$ cat src/rtl/dcache_controller.sv
// Sequencing controller for a direct-mapped, one-word-per-line data cache: lookup, refill, write-through, sweeps.
// Load hits return in the lookup cycle; misses and stores stall until memory ack plus one respond cycle.
module dcache_controller #(
  parameter int INDEX_WIDTH = 4,
  parameter int DATA_WIDTH  = 32,
  parameter int TAG_WIDTH   = DATA_WIDTH - INDEX_WIDTH - 2
) (
  input  logic                   iCLK,
  input  logic                   iRST,
  input  logic                   iReq,
  input  logic                   iWE,
  input  logic [DATA_WIDTH-1:0]  iAddress,
  input  logic [DATA_WIDTH-1:0]  iWriteData,
  input  logic                   iFlush,
  output logic                   oStall,
  output logic [DATA_WIDTH-1:0]  oReadData,
  output logic                   oFlushBusy,
  output logic [INDEX_WIDTH-1:0] oIndex,
  input  logic [TAG_WIDTH-1:0]   iTag,
  input  logic                   iV,
  input  logic [DATA_WIDTH-1:0]  iData,
  output logic                   oFill,
  output logic [TAG_WIDTH-1:0]   oFillTag,
  output logic [DATA_WIDTH-1:0]  oFillData,
  output logic                   oInvalidate,
  output logic [INDEX_WIDTH-1:0] oInvIndex,
  output logic                   oMemReq,
  output logic                   oMemWE,
  output logic [DATA_WIDTH-1:0]  oMemAddress,
  output logic [DATA_WIDTH-1:0]  oMemWriteData,
  input  logic                   iMemAck,
  input  logic [DATA_WIDTH-1:0]  iMemReadData,
  output logic [31:0]            oHitCount,
  output logic [31:0]            oMissCount
);

  typedef enum logic [2:0] {
    S_CLEAR, S_IDLE, S_MISS, S_WRITE, S_RESPOND, S_FLUSH
  } state_t;

  localparam logic [INDEX_WIDTH-1:0] LAST_LINE = '1;

  state_t                  state, state_nxt;
  logic [INDEX_WIDTH-1:0]  sweep_cnt;
  logic                    flush_pend;
  logic [DATA_WIDTH-1:0]   lat_addr;
  logic [DATA_WIDTH-1:0]   lat_data;
  logic [DATA_WIDTH-1:0]   resp_data;
  logic [31:0]             hit_cnt;
  logic [31:0]             miss_cnt;

  logic [TAG_WIDTH-1:0]    req_tag;
  logic [INDEX_WIDTH-1:0]  req_idx;
  logic                    hit;
  logic                    flush_go;
  logic                    sweeping;

  assign req_tag  = iAddress[DATA_WIDTH-1:INDEX_WIDTH+2];
  assign req_idx  = iAddress[INDEX_WIDTH+1:2];
  assign hit      = iV && (iTag == req_tag);
  assign flush_go = flush_pend || iFlush;
  assign sweeping = (state == S_CLEAR) || (state == S_FLUSH);

  always_ff @(posedge iCLK) begin
    if (iRST) state <= S_CLEAR;
    else      state <= state_nxt;
  end

  always_comb begin
    state_nxt = state;
    case (state)
      S_CLEAR, S_FLUSH: if (sweep_cnt == LAST_LINE) state_nxt = S_IDLE;
      S_IDLE: begin
        if (flush_go)     state_nxt = S_FLUSH;
        else if (iReq) begin
          if (iWE)        state_nxt = S_WRITE;
          else if (!hit)  state_nxt = S_MISS;
        end
      end
      S_MISS, S_WRITE:    if (iMemAck) state_nxt = S_RESPOND;
      S_RESPOND:          state_nxt = S_IDLE;
      default:            state_nxt = S_CLEAR;
    endcase
  end

  always_comb begin
    oStall      = 1'b1;
    oFlushBusy  = sweeping;
    oInvalidate = sweeping;
    oInvIndex   = sweep_cnt;
    oIndex      = lat_addr[INDEX_WIDTH+1:2];
    oReadData   = resp_data;
    oFill       = 1'b0;
    oFillTag    = lat_addr[DATA_WIDTH-1:INDEX_WIDTH+2];
    oFillData   = lat_data;
    oMemReq     = 1'b0;
    oMemWE      = 1'b0;
    case (state)
      S_IDLE: begin
        oIndex    = req_idx;
        oReadData = iData;
        oStall    = iReq && (flush_go || iWE || !hit);
      end
      S_MISS: begin
        oMemReq   = 1'b1;
        oFill     = iMemAck;
        oFillData = iMemReadData;
      end
      S_WRITE: begin
        oMemReq = 1'b1;
        oMemWE  = 1'b1;
        oFill   = iMemAck;
      end
      S_RESPOND: oStall = 1'b0;
      default:   oStall = 1'b1;
    endcase
  end

  assign oMemAddress   = lat_addr;
  assign oMemWriteData = lat_data;
  assign oHitCount     = hit_cnt;
  assign oMissCount    = miss_cnt;

  always_ff @(posedge iCLK) begin
    if (iRST) begin
      sweep_cnt  <= '0;
      flush_pend <= 1'b0;
      lat_addr   <= '0;
      lat_data   <= '0;
      resp_data  <= '0;
      hit_cnt    <= '0;
      miss_cnt   <= '0;
    end else begin
      // counter wraps to zero on the last line, ready for the next sweep
      if (sweeping) sweep_cnt <= sweep_cnt + 1'b1;

      if (state == S_IDLE && flush_go)
        flush_pend <= 1'b0;
      else if (iFlush && (state == S_MISS || state == S_WRITE || state == S_RESPOND))
        flush_pend <= 1'b1;

      if (state == S_IDLE && iReq && !flush_go) begin
        if (iWE) begin
          lat_addr <= iAddress;
          lat_data <= iWriteData;
        end else if (hit) begin
          if (hit_cnt != '1) hit_cnt <= hit_cnt + 32'd1;
        end else begin
          lat_addr <= iAddress;
          if (miss_cnt != '1) miss_cnt <= miss_cnt + 32'd1;
        end
      end

      if (state == S_MISS && iMemAck) resp_data <= iMemReadData;
    end
  end

endmodule

$ cat config.mk
export PLATFORM = ihp-sg13g2
export DESIGN_NAME = dcache_controller
export DESIGN_NICKNAME = d
export VERILOG_FILES = /design/src/rtl/dcache_controller.sv
export SDC_FILE = /design/constraint.sdc
export NUM_CORES = 1
export LEC_CHECK = 0
export BUFFER_PORTS_ARGS = -buffer_cell sg13g2_buf_4
export CAP_MARGIN = 20
export CORE_AREA = 20 20 202 205
export DETAILED_ROUTE_END_ITERATION = 10
export DIE_AREA = 0 0 222 225
export PLACE_DENSITY = 0.9
export SYNTH_ARGS = -nofsm -noshare
export SYNTH_HDL_FRONTEND = slang
export SYNTH_SLANG_ARGS = --single-unit
$ cat constraint.sdc
create_clock -name iCLK -period 2.8 [get_ports iCLK]
set_input_delay 0.42 -clock iCLK [delete_from_list [all_inputs] [get_ports iCLK]]
set_output_delay 0.42 -clock iCLK [all_outputs]
set_load 0.005 [all_outputs]
## After elaboration in Yosys (flattened, before gate mapping)

Index checks and enable logic that the tools add are counted.

| storage, ports and cells | value |
|---|---|
| bits in registers | 168 |
| input port bits | 161 |
| output and inout bits | 232 |

| cells by class | value |
|---|---|
| $add $sub $neg | 3 |
| equal/unequal tests | 14 |
| muxes and demuxes | 16 |
| bitwise operators | 2 |
| reduce and logical (&&, ||, !) cells | 24 |

Operator list:

| cell | number |
|---|---|
| 32-bit two-way mux | 4 |
| 32-bit by 1-bit adder with 32-bit output, second input constant | 2 |
| 32-bit inequality test, second input constant | 2 |
| 26-bit equality test | 1 |
| 3-bit two-way mux | 6 |
| 3-bit one-hot mux with 4 select lines | 1 |
| 4-bit AND reduction | 3 |
| 1-bit logical AND | 7 |
| 3-bit by 2-bit equality test with 1-bit output, second input constant | 2 |
| 3-bit equality test, second input constant | 2 |
| 1-bit logical OR | 6 |
| 2-bit OR reduction | 3 |
| 4-bit by 1-bit adder with 4-bit output, second input constant | 1 |
| 4-bit equality test, second input constant | 1 |
| 4-bit two-way mux | 1 |
| 2-bit inequality test, second input constant | 2 |
| 4-bit inequality test, second input constant | 1 |
| 2-bit AND reduction | 2 |
| 3-bit by 1-bit equality test with 1-bit output, second input constant | 1 |
| 3-bit zero test | 1 |
| 1-bit two-way mux | 3 |
| 3-bit inequality test, second input constant | 1 |
| 1-bit zero test | 2 |
| 2-bit by 1-bit inequality test with 1-bit output, second input constant | 1 |
| other kinds (2) | 3 |

## Logic depth before layout (Yosys ltp)

Gate-level depths: netlist of the first run.

| depth | value |
|---|---|
| depth in word-level cells | 7 |
| mapped depth | 10 |
| gate-level depth less buffers | 7 |

## Least setup slack after synthesis of the first run

Ideal clock, no wire load.

| path | value |
|---|---|
| kind | input-to-output |
| start | in iAddress[25] |
| end | out oStall |
| arrival | 1.371 ns |
| required time | 2.380 ns |
| setup slack | 1.009 ns |
| cell stages on the path | 8 |
| path buffers | 2 |
| path through | xor2_1 -> nor4_1 -> nand4_1 -> nor3_1 -> buf_2 -> buf_1 -> a221oi_1 -> or2_1 |

| on the way | value |
|---|---|
| cells in the longest elaborated chain, start to end | 6 |

RTL lines:

| what | RTL line | text |
|---|---|---|
| start, declared | 12 | `input logic [DATA_WIDTH-1:0] iAddress,` |
| 26-bit equality test | 60 | `assign hit = iV && (iTag == req_tag);` |
| 1-bit logical AND | 60 |  |
| 1-bit zero test | 102 | `oStall = iReq && (flush_go \|\| iWE \|\| !hit);` |
| 1-bit logical OR | 102 |  |
| 1-bit logical AND | 102 |  |
| 1-bit one-hot mux with 2 select lines | 98 | `case (state)` |
| end, declared | 15 | `output logic oStall,` |

Every way passes these cells.

## Final worst setup path of the first run

| path | value |
|---|---|
| start | reg state[2] |
| end | out oFillData[31] |

| on the way | value |
|---|---|
| cells in the longest elaborated chain, start to end | 2 |

RTL lines:

| what | RTL line | text |
|---|---|---|
| start, declared | 43 | `state_t state, state_nxt;` |
| start signal, assigned | 66 | `else state <= state_nxt;` |
| 3-bit by 2-bit equality test with 1-bit output | 98 |  |
| 32-bit two-way mux | 98 |  |
| end, declared | 24 | `output logic [DATA_WIDTH-1:0] oFillData,` |

Every way passes these cells.

==> results of run 1 <==
-- path summary, 6_finish.rpt --
path / start / slack [ns] / end / cells past startpoint
hold / removal: iWriteData[21] / 0.22 / oMemWriteData[21]$_SDFFE_PP0P_ / 3
setup / recovery: state[2]$_SDFFE_PP0P_ / 0.49 / oFillData[31] / 7
hold reg to reg: resp_data[5]$_SDFFE_PP0P_ / 0.30 / resp_data[5]$_SDFFE_PP0P_ / 2
setup reg to reg: state[2]$_SDFFE_PP0P_ / 0.86 / resp_data[7]$_SDFFE_PP0P_ / 9
-- layout by cell type, fill, tap and decap left out, types with 72 or more instances in the layout --
| cell | n |
|---|---|
| a21oi_1 | 90 |
| buf_1 | 87 |
| buf_4 | 392 |
| dfrbpq_1 | 168 |
| mux2_1 | 141 |
| nand2_1 | 157 |
| nor2_1 | 72 |
| nor2b_1 | 102 |
| tiehi | 168 |
-- sequential cells by signal, summed over array words and instances, names as in the netlist --
signal and cells:
oHitCount 32, flush_pend 1, oMemWriteData 32, state 3
oMissCount 32, resp_data 32, oInvIndex 4, oMemAddress 32
-- cell families after synthesis --
kind of cell           count (synthesis)
AND/OR/NAND/NOR                      533
other                                  1
flip-flops                           168
multiplexers                         141
AO/OA/AOI/OAI                        124
XOR/XNOR                              21
buffers and inverters                142
-- metal layers --
metal   global-route usage  wire length, um  up-vias
Metal5                   0                0        -
Metal2               0.331            25600     4518
Metal1                   -                -     4997
Metal3               0.208            22900      369
Metal4             0.00243             2050        0
-- final cells by class --
| class | count | area [um2] |
|---|---|---|
| multi-input cells | 819 | 8790 |
| clock inverters | 8 | 43.5 |
| repair buffers | 485 | 6390 |
| clock buffers | 49 | 1500 |
| flip-flops and latches | 168 | 8230 |
| fillers | 1267 | 6590 |
| inverters | 27 | 149 |
| tie cells | 168 | 1220 |
-- report_power, final --
| group | switching, W | internal [W] |
|---|---|---|
| registers | 0.0000583 | 0.00336 |
| logic | 0.000490 | 0.000689 |
| clock network | 0.000800 | 0.00170 |
| total | 0.00135 | 0.00575 |
-- worst max-delay path: stages, from the launching register on --
cell	delay [ns]
dfrbpq_1	0.24
inv_2	0.08
nand2_1	0.11
nor2_1	0.33
buf_2	0.22
buf_1	0.24
mux2_1	0.23
buf_4	0.09
-- metrics by stage --
step / instance area (um2) / power (W) / hold WS [ns] / util / std cells
after floorplan: 19400 / 0.00401 / 0.277 / - / 1297
after CTS: 26300 / 0.00711 / 0.200 / 0.800 / 1724
after global placement: 24800 / 0.00458 / 0.288 / 0.753 / 1667
final: 26300 / 0.00710 / 0.218 / 0.800 / 1724
after detailed placement: 24800 / 0.00461 / 0.296 / 0.753 / 1667
after global routing: 26300 / 0.00730 / 0.194 / 0.800 / 1724
==> reports/metrics.csv, run 1 <==
metric,value,unit
setup slack at placement,0.484,ns
final worst slack,0.491,ns
RSZ-0062 raised after global routing,no,
PortBufs,392,
die footprint,50000,um2
Site Rows,48,
vias,9884,
Power Dens Cells,270,nW/um2
first-pass GRT wire length,75500,um
"count leader, synth",dfrbpq_1,
Post-CTS Setup Inserts,0,
Yosys top cell area share,0.452,
critical path type,flop to output port,
Die H,225,um
initial antenna violation count,0,
yosys warns,1,
clk sinks,168,
# Taps,0,
Starting Density,0.553,
post-synthesis compound-gate area fraction,0.0637,
Nets,1879,
syn avg cell area,16.1,um2
antenna cells,0,
Tot GR Track Use,0.132,
Setup TNS,0,ns
outcome,"complete, but fails checks",
max-fanout violation count,1,
Top Ports,393,
DR vias/cell,5.73,
startpoint types,flop,
Remaining DRCs,0,
main area contributors after synthesis,"dfrbpq_1, mux2_1, nand2_1, nor2b_1, a21oi_1",
P_leak,650,nW
largest net degree at the start of global routing,17,
P&R area growth vs syn,44.6,%
endpoints failing setup,0,
root buf cell,buf_8,
Final Routed Wirelength,50600,um
GR Overflow Total,0,
vias in the first global route,9919,
Die W,222,um
post-synthesis xor/xnor area fraction,0.0167,
synth cell count leaders,"dfrbpq_1, nand2_1, mux2_1",
per-cell routed wire length,29.3,um
clk slew on worst S/H paths,0.03,ns
Syn Inst Count,1130,
"antenna viol nets, final",0,
CTS Hold Bufs,0,
final hold vios,0,
First-pass DRT Iterations,5,
CTS max path bufs,3,
share of cells above drive strength 1,0.265,
largest family of logic cells by synthesized area,simple AND/OR/NAND/NOR gates,
Worst-Margin Slew,0.568,ns
max frequency,0.433,GHz
Worst Hold Class,input port to flop,
mux share of post-synthesis cell area,0.141,
post-DP HPWL,41000,um
"Clk Latency, worst-skew pair",0.37,ns
Worst Skew,0.00911,ns
Max Cap Viol,0,
prevailing post-synth register cell,dfrbpq_1,
area of the mapped netlist,18200,um2
largest fanout on the critical path,8,
RD Place Congestion,0.649,
failing checks,fanout limit,
Max VDD drop,24.8,mV
Crit path required time,2.38,ns
H-tree Lvls,5,
simple-gate share of the synthesized area,0.262,
Netlist cell types,38,
Worst Path Arrival,1.89,ns
post-cts sizing count,0,
Yosys reg bits,168,
Max-slew headroom,0.773,
max-slew violation count,0,
Tcrit/Tclk final,0.825,
largest area contributor in the netlist,dfrbpq_1,
number of CTS-inserted buffers,49,
"Seq/Total Area, Yosys",0.452,
core area,32900,um2
Detailed Route Iter0 Violations,748,
crit path capture type,output port,
CTS tree,built,
Tmin final,2.31,ns
Power figures use the tool's default switching activity.
==> run 2: changes to the inputs <==
--- a/config.mk
+++ b/config.mk
@@ -7,10 +7,10 @@
 export LEC_CHECK = 0
 export BUFFER_PORTS_ARGS = -buffer_cell sg13g2_buf_4
 export CAP_MARGIN = 20
-export CORE_AREA = 20 20 202 205
+export CORE_AREA = 20 20 218 221
 export DETAILED_ROUTE_END_ITERATION = 10
-export DIE_AREA = 0 0 222 225
-export PLACE_DENSITY = 0.9
+export DIE_AREA = 0 0 238 241
+export PLACE_DENSITY = 0.81
 export SYNTH_ARGS = -nofsm -noshare
 export SYNTH_HDL_FRONTEND = slang
 export SYNTH_SLANG_ARGS = --single-unit
==> constraint.sdc (replaced) <==
create_clock -name iCLK -period 1.92 [get_ports iCLK]
set_input_delay 0.288 -clock iCLK [delete_from_list [all_inputs] [get_ports iCLK]]
set_output_delay 0.288 -clock iCLK [all_outputs]
set_load 0.005 [all_outputs]
==> reports/metrics.csv, run 2 (synthesis gave the netlist of run 1 again) <==
metric,value,unit
clk sinks,168,
CP Cell Sequence,inv_2 > nand2_1 > nor2_1 > buf_2 > buf_1 > mux2_1 > buf_4,
P&R area growth vs syn,45.5,%
initial antenna violation count,0,
Worst Hold Class,input port to flop,
per-cell routed wire length,28.4,um
vias,9439,
DR vias/cell,5.44,
Remaining DRCs,0,
R2R Setup Slk,0.19,ns
setup slack at placement,-0.00517,ns
final worst slack,0.101,ns
root buf cell,buf_8,
Crit path max-delay family,buffers and inverters,
worst hold stages,3,
"most common cell after layout, fill and taps aside",buf_4,
max-slew violation count,0,
Die H,241,um
Max Cap Viol,0,
Worst Path Arrival,1.53,ns
Tcrit/Tclk final,0.947,
largest fanout on the critical path,7,
Final Routed Wirelength,49300,um
# Taps,0,
"antenna viol nets, final",0,
largest net degree at the start of global routing,17,
Nets,1890,
first-pass GRT wire length,74200,um
CTS tree,built,
"Clk Latency, worst-skew pair",0.37,ns
critical path type,flop to output port,
GR Overflow Total,0,
Max VDD drop,6.35,mV
H-tree Lvls,5,
RD Place Congestion,0.671,
P_leak,990,nW
post-DP HPWL,41000,um
core area,38900,um2
Hold Path Sink,oMemWriteData[3]$_SDFFE_PP0P_,
max-fanout violation count,1,
number of CTS-inserted buffers,49,
Worst-Margin Slew,0.369,ns
Site Rows,52,
Top Ports,393,
Tmin final,1.82,ns
Reg-to-Reg Start,oHitCount[21]$_SDFFE_PP0P_,
Detailed Route Iter0 Violations,562,
failing checks,fanout limit,
Starting Density,0.468,
fin util,0.682,
PortBufs,392,
"Buf+Inv Stages, Crit Path",4,
First-pass DRT Iterations,5,
crit path capture type,output port,
Max-slew headroom,0.853,
RSZ-0062 raised after global routing,no,
endpoints failing setup,0,
Die W,238,um
clk slew on worst S/H paths,0.03,ns
final hold vios,0,
antenna cells,0,
vias in the first global route,9937,
Crit path required time,1.63,ns
Worst Skew,0.00964,ns
max frequency,0.550,GHz
slowest CP cell,dfrbpq_1,
crit-path max cell delay,0.24,ns
startpoint types,flop,
outcome,"complete, but fails checks",
die footprint,57400,um2
Power Dens Cells,391,nW/um2
share of cells above drive strength 1,0.274,
most frequent cells in the layout,"buf_4, dfrbpq_1, tiehi",
RR Endpoint,oHitCount[8]$_SDFFE_PP0P_,
Tot GR Track Use,0.113,
reg2reg path depth,7,
HP Start,iWriteData[3],
CTS max path bufs,3,
[run 2: cell types whose count changed in the layout (fill, tap and decap cells not counted)]
| cell | change |
|---|---|
| nor2_1 | -1 |
| buf_4 | +1 |
| buf_1 | -7 |
| buf_8 | +3 |
| buf_2 | +14 |
| nor2_2 | +1 |
[run 2: routing by layer]
metal,GRT usage,part of all wire,vias to the layer above,wire (um)
Metal1,-,-,4999,-
Metal2,0.264,0.50,4282,24500
Metal3,0.193,0.49,158,24000
Metal4,0.000917,0.016,0,781
Metal5,0,0,-,0
[run 2: worst max path at each step]
stage	slack, ns	cells past startpoint	startpoint	endpoint
3_3_place_gp	0.06	11	iAddress[15]	oMissCount[2]$_SDFFE_PP0P_
5_1_grt	0.007	7	state[2]$_SDFFE_PP0P_	oFillData[13]
6_report	0.10	7	state[2]$_SDFFE_PP0P_	oFillData[13]
3_5_place_dp	-0.005	11	iAddress[25]	oMissCount[1]$_SDFFE_PP0P_
4_1_cts	0.02	7	state[2]$_SDFFE_PP0P_	oReadData[15]
2_1_floorplan	0.39	8	iAddress[25]	oStall
[run 2: repair_timing]
item	4_1_cts	5_1_grt
hold endpoints to repair	0	0
setup buffers	0	0
gates resized for setup	1	5
hold buffers	0	0
endpoints found under the setup margin	1	37
[run 2: area by class of cell]
| cell class | count | area [um2] |
|---|---|---|
| Timing Repair Buffer | 496 | 6550 |
| Clock buffer | 49 | 1500 |
| Fill cell | 1844 | 12400 |
| Clock inverter | 8 | 43.5 |
| Multi-Input combinational cell | 819 | 8800 |
| Sequential cell | 168 | 8230 |
| Tie cell | 168 | 1220 |
| Inverter | 27 | 149 |
[run 2: report_power, final]
group / internal, W / switching [W]
combinational: 0.00101 / 0.000697
sequential: 0.00490 / 0.0000852
clock: 0.00248 / 0.00117
[run 2: metrics by stage]
stage / TNS [ns] / hold slack (ns) / cells / total power, W / instance area (um2)
3_5_place_dp: -0.0106 / 0.297 / 1678 / 0.00671 / 24900
6_report: 0 / 0.0865 / 1735 / 0.0104 / 26500
3_3_place_gp: 0 / 0.288 / 1678 / 0.00668 / 24900
2_1_floorplan: 0 / 0.277 / 1297 / 0.00585 / 19400
5_1_grt: 0 / 0.0594 / 1735 / 0.0107 / 26500
4_1_cts: 0 / 0.0654 / 1735 / 0.0104 / 26500
[run 2: worst reg2reg max path, stage by stage, from the launching register on]
cell	delay (ns)
dfrbpq_1	0.25
nand4_1	0.24
nor3_1	0.27
nand4_1	0.23
nor2_1	0.17
buf_1	0.21
nor4_1	0.09
mux2_1	0.15
==> run 3: changes to the inputs <==
--- a/config.mk
+++ b/config.mk
@@ -10,6 +10,7 @@
 export CORE_AREA = 20 20 218 221
 export DETAILED_ROUTE_END_ITERATION = 10
 export DIE_AREA = 0 0 238 241
+export MAX_ROUTING_LAYER = Metal4
 export PLACE_DENSITY = 0.81
 export SYNTH_ARGS = -nofsm -noshare
 export SYNTH_HDL_FRONTEND = slang
==> reports/metrics.csv, run 3 (synthesis gave the netlist of run 1 again) <==
metric,value,unit
first-pass GRT wire length,74300,um
initial antenna violation count,0,
Metal3 wire length,23900,um
Worst Hold Class,input port to flop,
"antenna viol nets, final",0,
Worst Skew,0.00842,ns
number of CTS-inserted buffers,49,
antenna cells,0,
"Buf+Inv Stages, Crit Path",3,
clk slew on worst S/H paths,0.03,ns
Tot GR Track Use,0.156,
final hold vios,0,
Remaining DRCs,0,
CP most frequent cell,buf_4,
CTS max path bufs,3,
max-slew violation count,0,
Tmin final,1.83,ns
vias,9373,
DR vias/cell,5.40,
crit path capture type,output port,
Nets,1890,
DR WL Metal4,715,um
wl on Metal2,24700,um
First-pass DRT Iterations,4,
RSZ-0062 raised after global routing,no,
post-DP HPWL,41000,um
slowest CP cell,nor4_1,
Worst Path Arrival,1.54,ns
Max VDD drop,6.35,mV
vias in the first global route,10000,
Starting Density,0.468,
outcome,"complete, but fails checks",
failing checks,fanout limit,
final worst slack,0.0924,ns
CP Cell Sequence,buf_4 > xor2_1 > nor4_1 > nand4_1 > nor3_1 > buf_2 > a221oi_1 > or2_1 > buf_4,
Crit path required time,1.63,ns
setup slack at placement,-0.00517,ns
R2R Setup Slk,0.22,ns
fin util,0.682,
# Taps,0,
most frequent cells in the layout,"buf_4, dfrbpq_1, tiehi",
Max-slew headroom,0.855,
Worst-Margin Slew,0.364,ns
GR Overflow Total,0,
per-cell routed wire length,28.4,um
share of cells above drive strength 1,0.274,
Top Ports,393,
CTS tree,built,
clk sinks,168,
Power Dens Cells,391,nW/um2
Die H,241,um
H-tree Lvls,5,
PortBufs,392,
P_leak,990,nW
die footprint,57400,um2
endpoints failing setup,0,
max-fanout violation count,1,
core area,38900,um2
critical path type,input port to output port,
"Power, Total",0.0104,W
P&R area growth vs syn,45.5,%
crit-path max cell delay,0.25,ns
Max Cap Viol,0,
Crit path max-delay family,simple AND/OR/NAND/NOR gates,
"Clk Latency, worst-skew pair",0.37,ns
Tcrit/Tclk final,0.952,
startpoint types,input port,
Final Routed Wirelength,49300,um
Detailed Route Iter0 Violations,489,
max frequency,0.547,GHz
Site Rows,52,
largest fanout on the critical path,3,
largest net degree at the start of global routing,17,
RD Place Congestion,0.850,
Die W,238,um
root buf cell,buf_8,
"most common cell after layout, fill and taps aside",buf_4,
[run 3: worst paths after layout]
path,start,endpoint,cells after the start
setup / recovery,iAddress[25],oStall,9
hold / removal,iWriteData[3],oMemWriteData[3]$_SDFFE_PP0P_,3
setup reg to reg,oHitCount[19]$_SDFFE_PP0P_,oHitCount[8]$_SDFFE_PP0P_,7
hold reg to reg,resp_data[20]$_SDFFE_PP0P_,resp_data[20]$_SDFFE_PP0P_,2
[run 3: where the power goes]
part           switching [W]  internal [W]  total, W
logic               0.000696       0.00101   0.00171
registers          0.0000844       0.00490   0.00498
clock network        0.00118       0.00248   0.00366
total                0.00196       0.00839    0.0104
[run 3: metrics by stage]
step	hold slack, ns	instance area [um2]	TNS (ns)	std cells
after global routing	0.0569	26500	0	1735
final	0.0857	26500	0	1735
after global placement	0.288	24900	0	1678
after floorplan	0.277	19400	0	1297
after CTS	0.0654	26500	0	1735
after detailed placement	0.297	24900	-0.0106	1678
[run 3: area by class of cell]
class,count,area [um2]
clock buffer,49,1500
sequential,168,8230
fill,1844,12400
clock inverter,8,43.5
inverter,27,149
timing repair buffer,496,6550
tie,168,1220
multi-input combinational,819,8800
[run 3: worst reg2reg max path, stage by stage, from the launching register on]
cell	delay [ns]
dfrbpq_1	0.26
nand4_1	0.22
nor3_1	0.27
nand4_1	0.22
nor2_1	0.17
buf_1	0.21
nor4_1	0.09
mux2_1	0.15
[run 3: what timing repair did]
action,4_1_cts,5_1_grt
resized for setup,1,5
pin swaps,0,0
setup endpoints to repair,1,37
hold buffers,0,0
setup buffers,0,0
[run 3: layer usage]
layer	track usage	up-vias	part of all wire
Metal4	0.000917	0	0.015
Metal3	0.193	130	0.49
Metal2	0.264	4250	0.50
Metal5	-	-	0
Metal1	-	4993	-
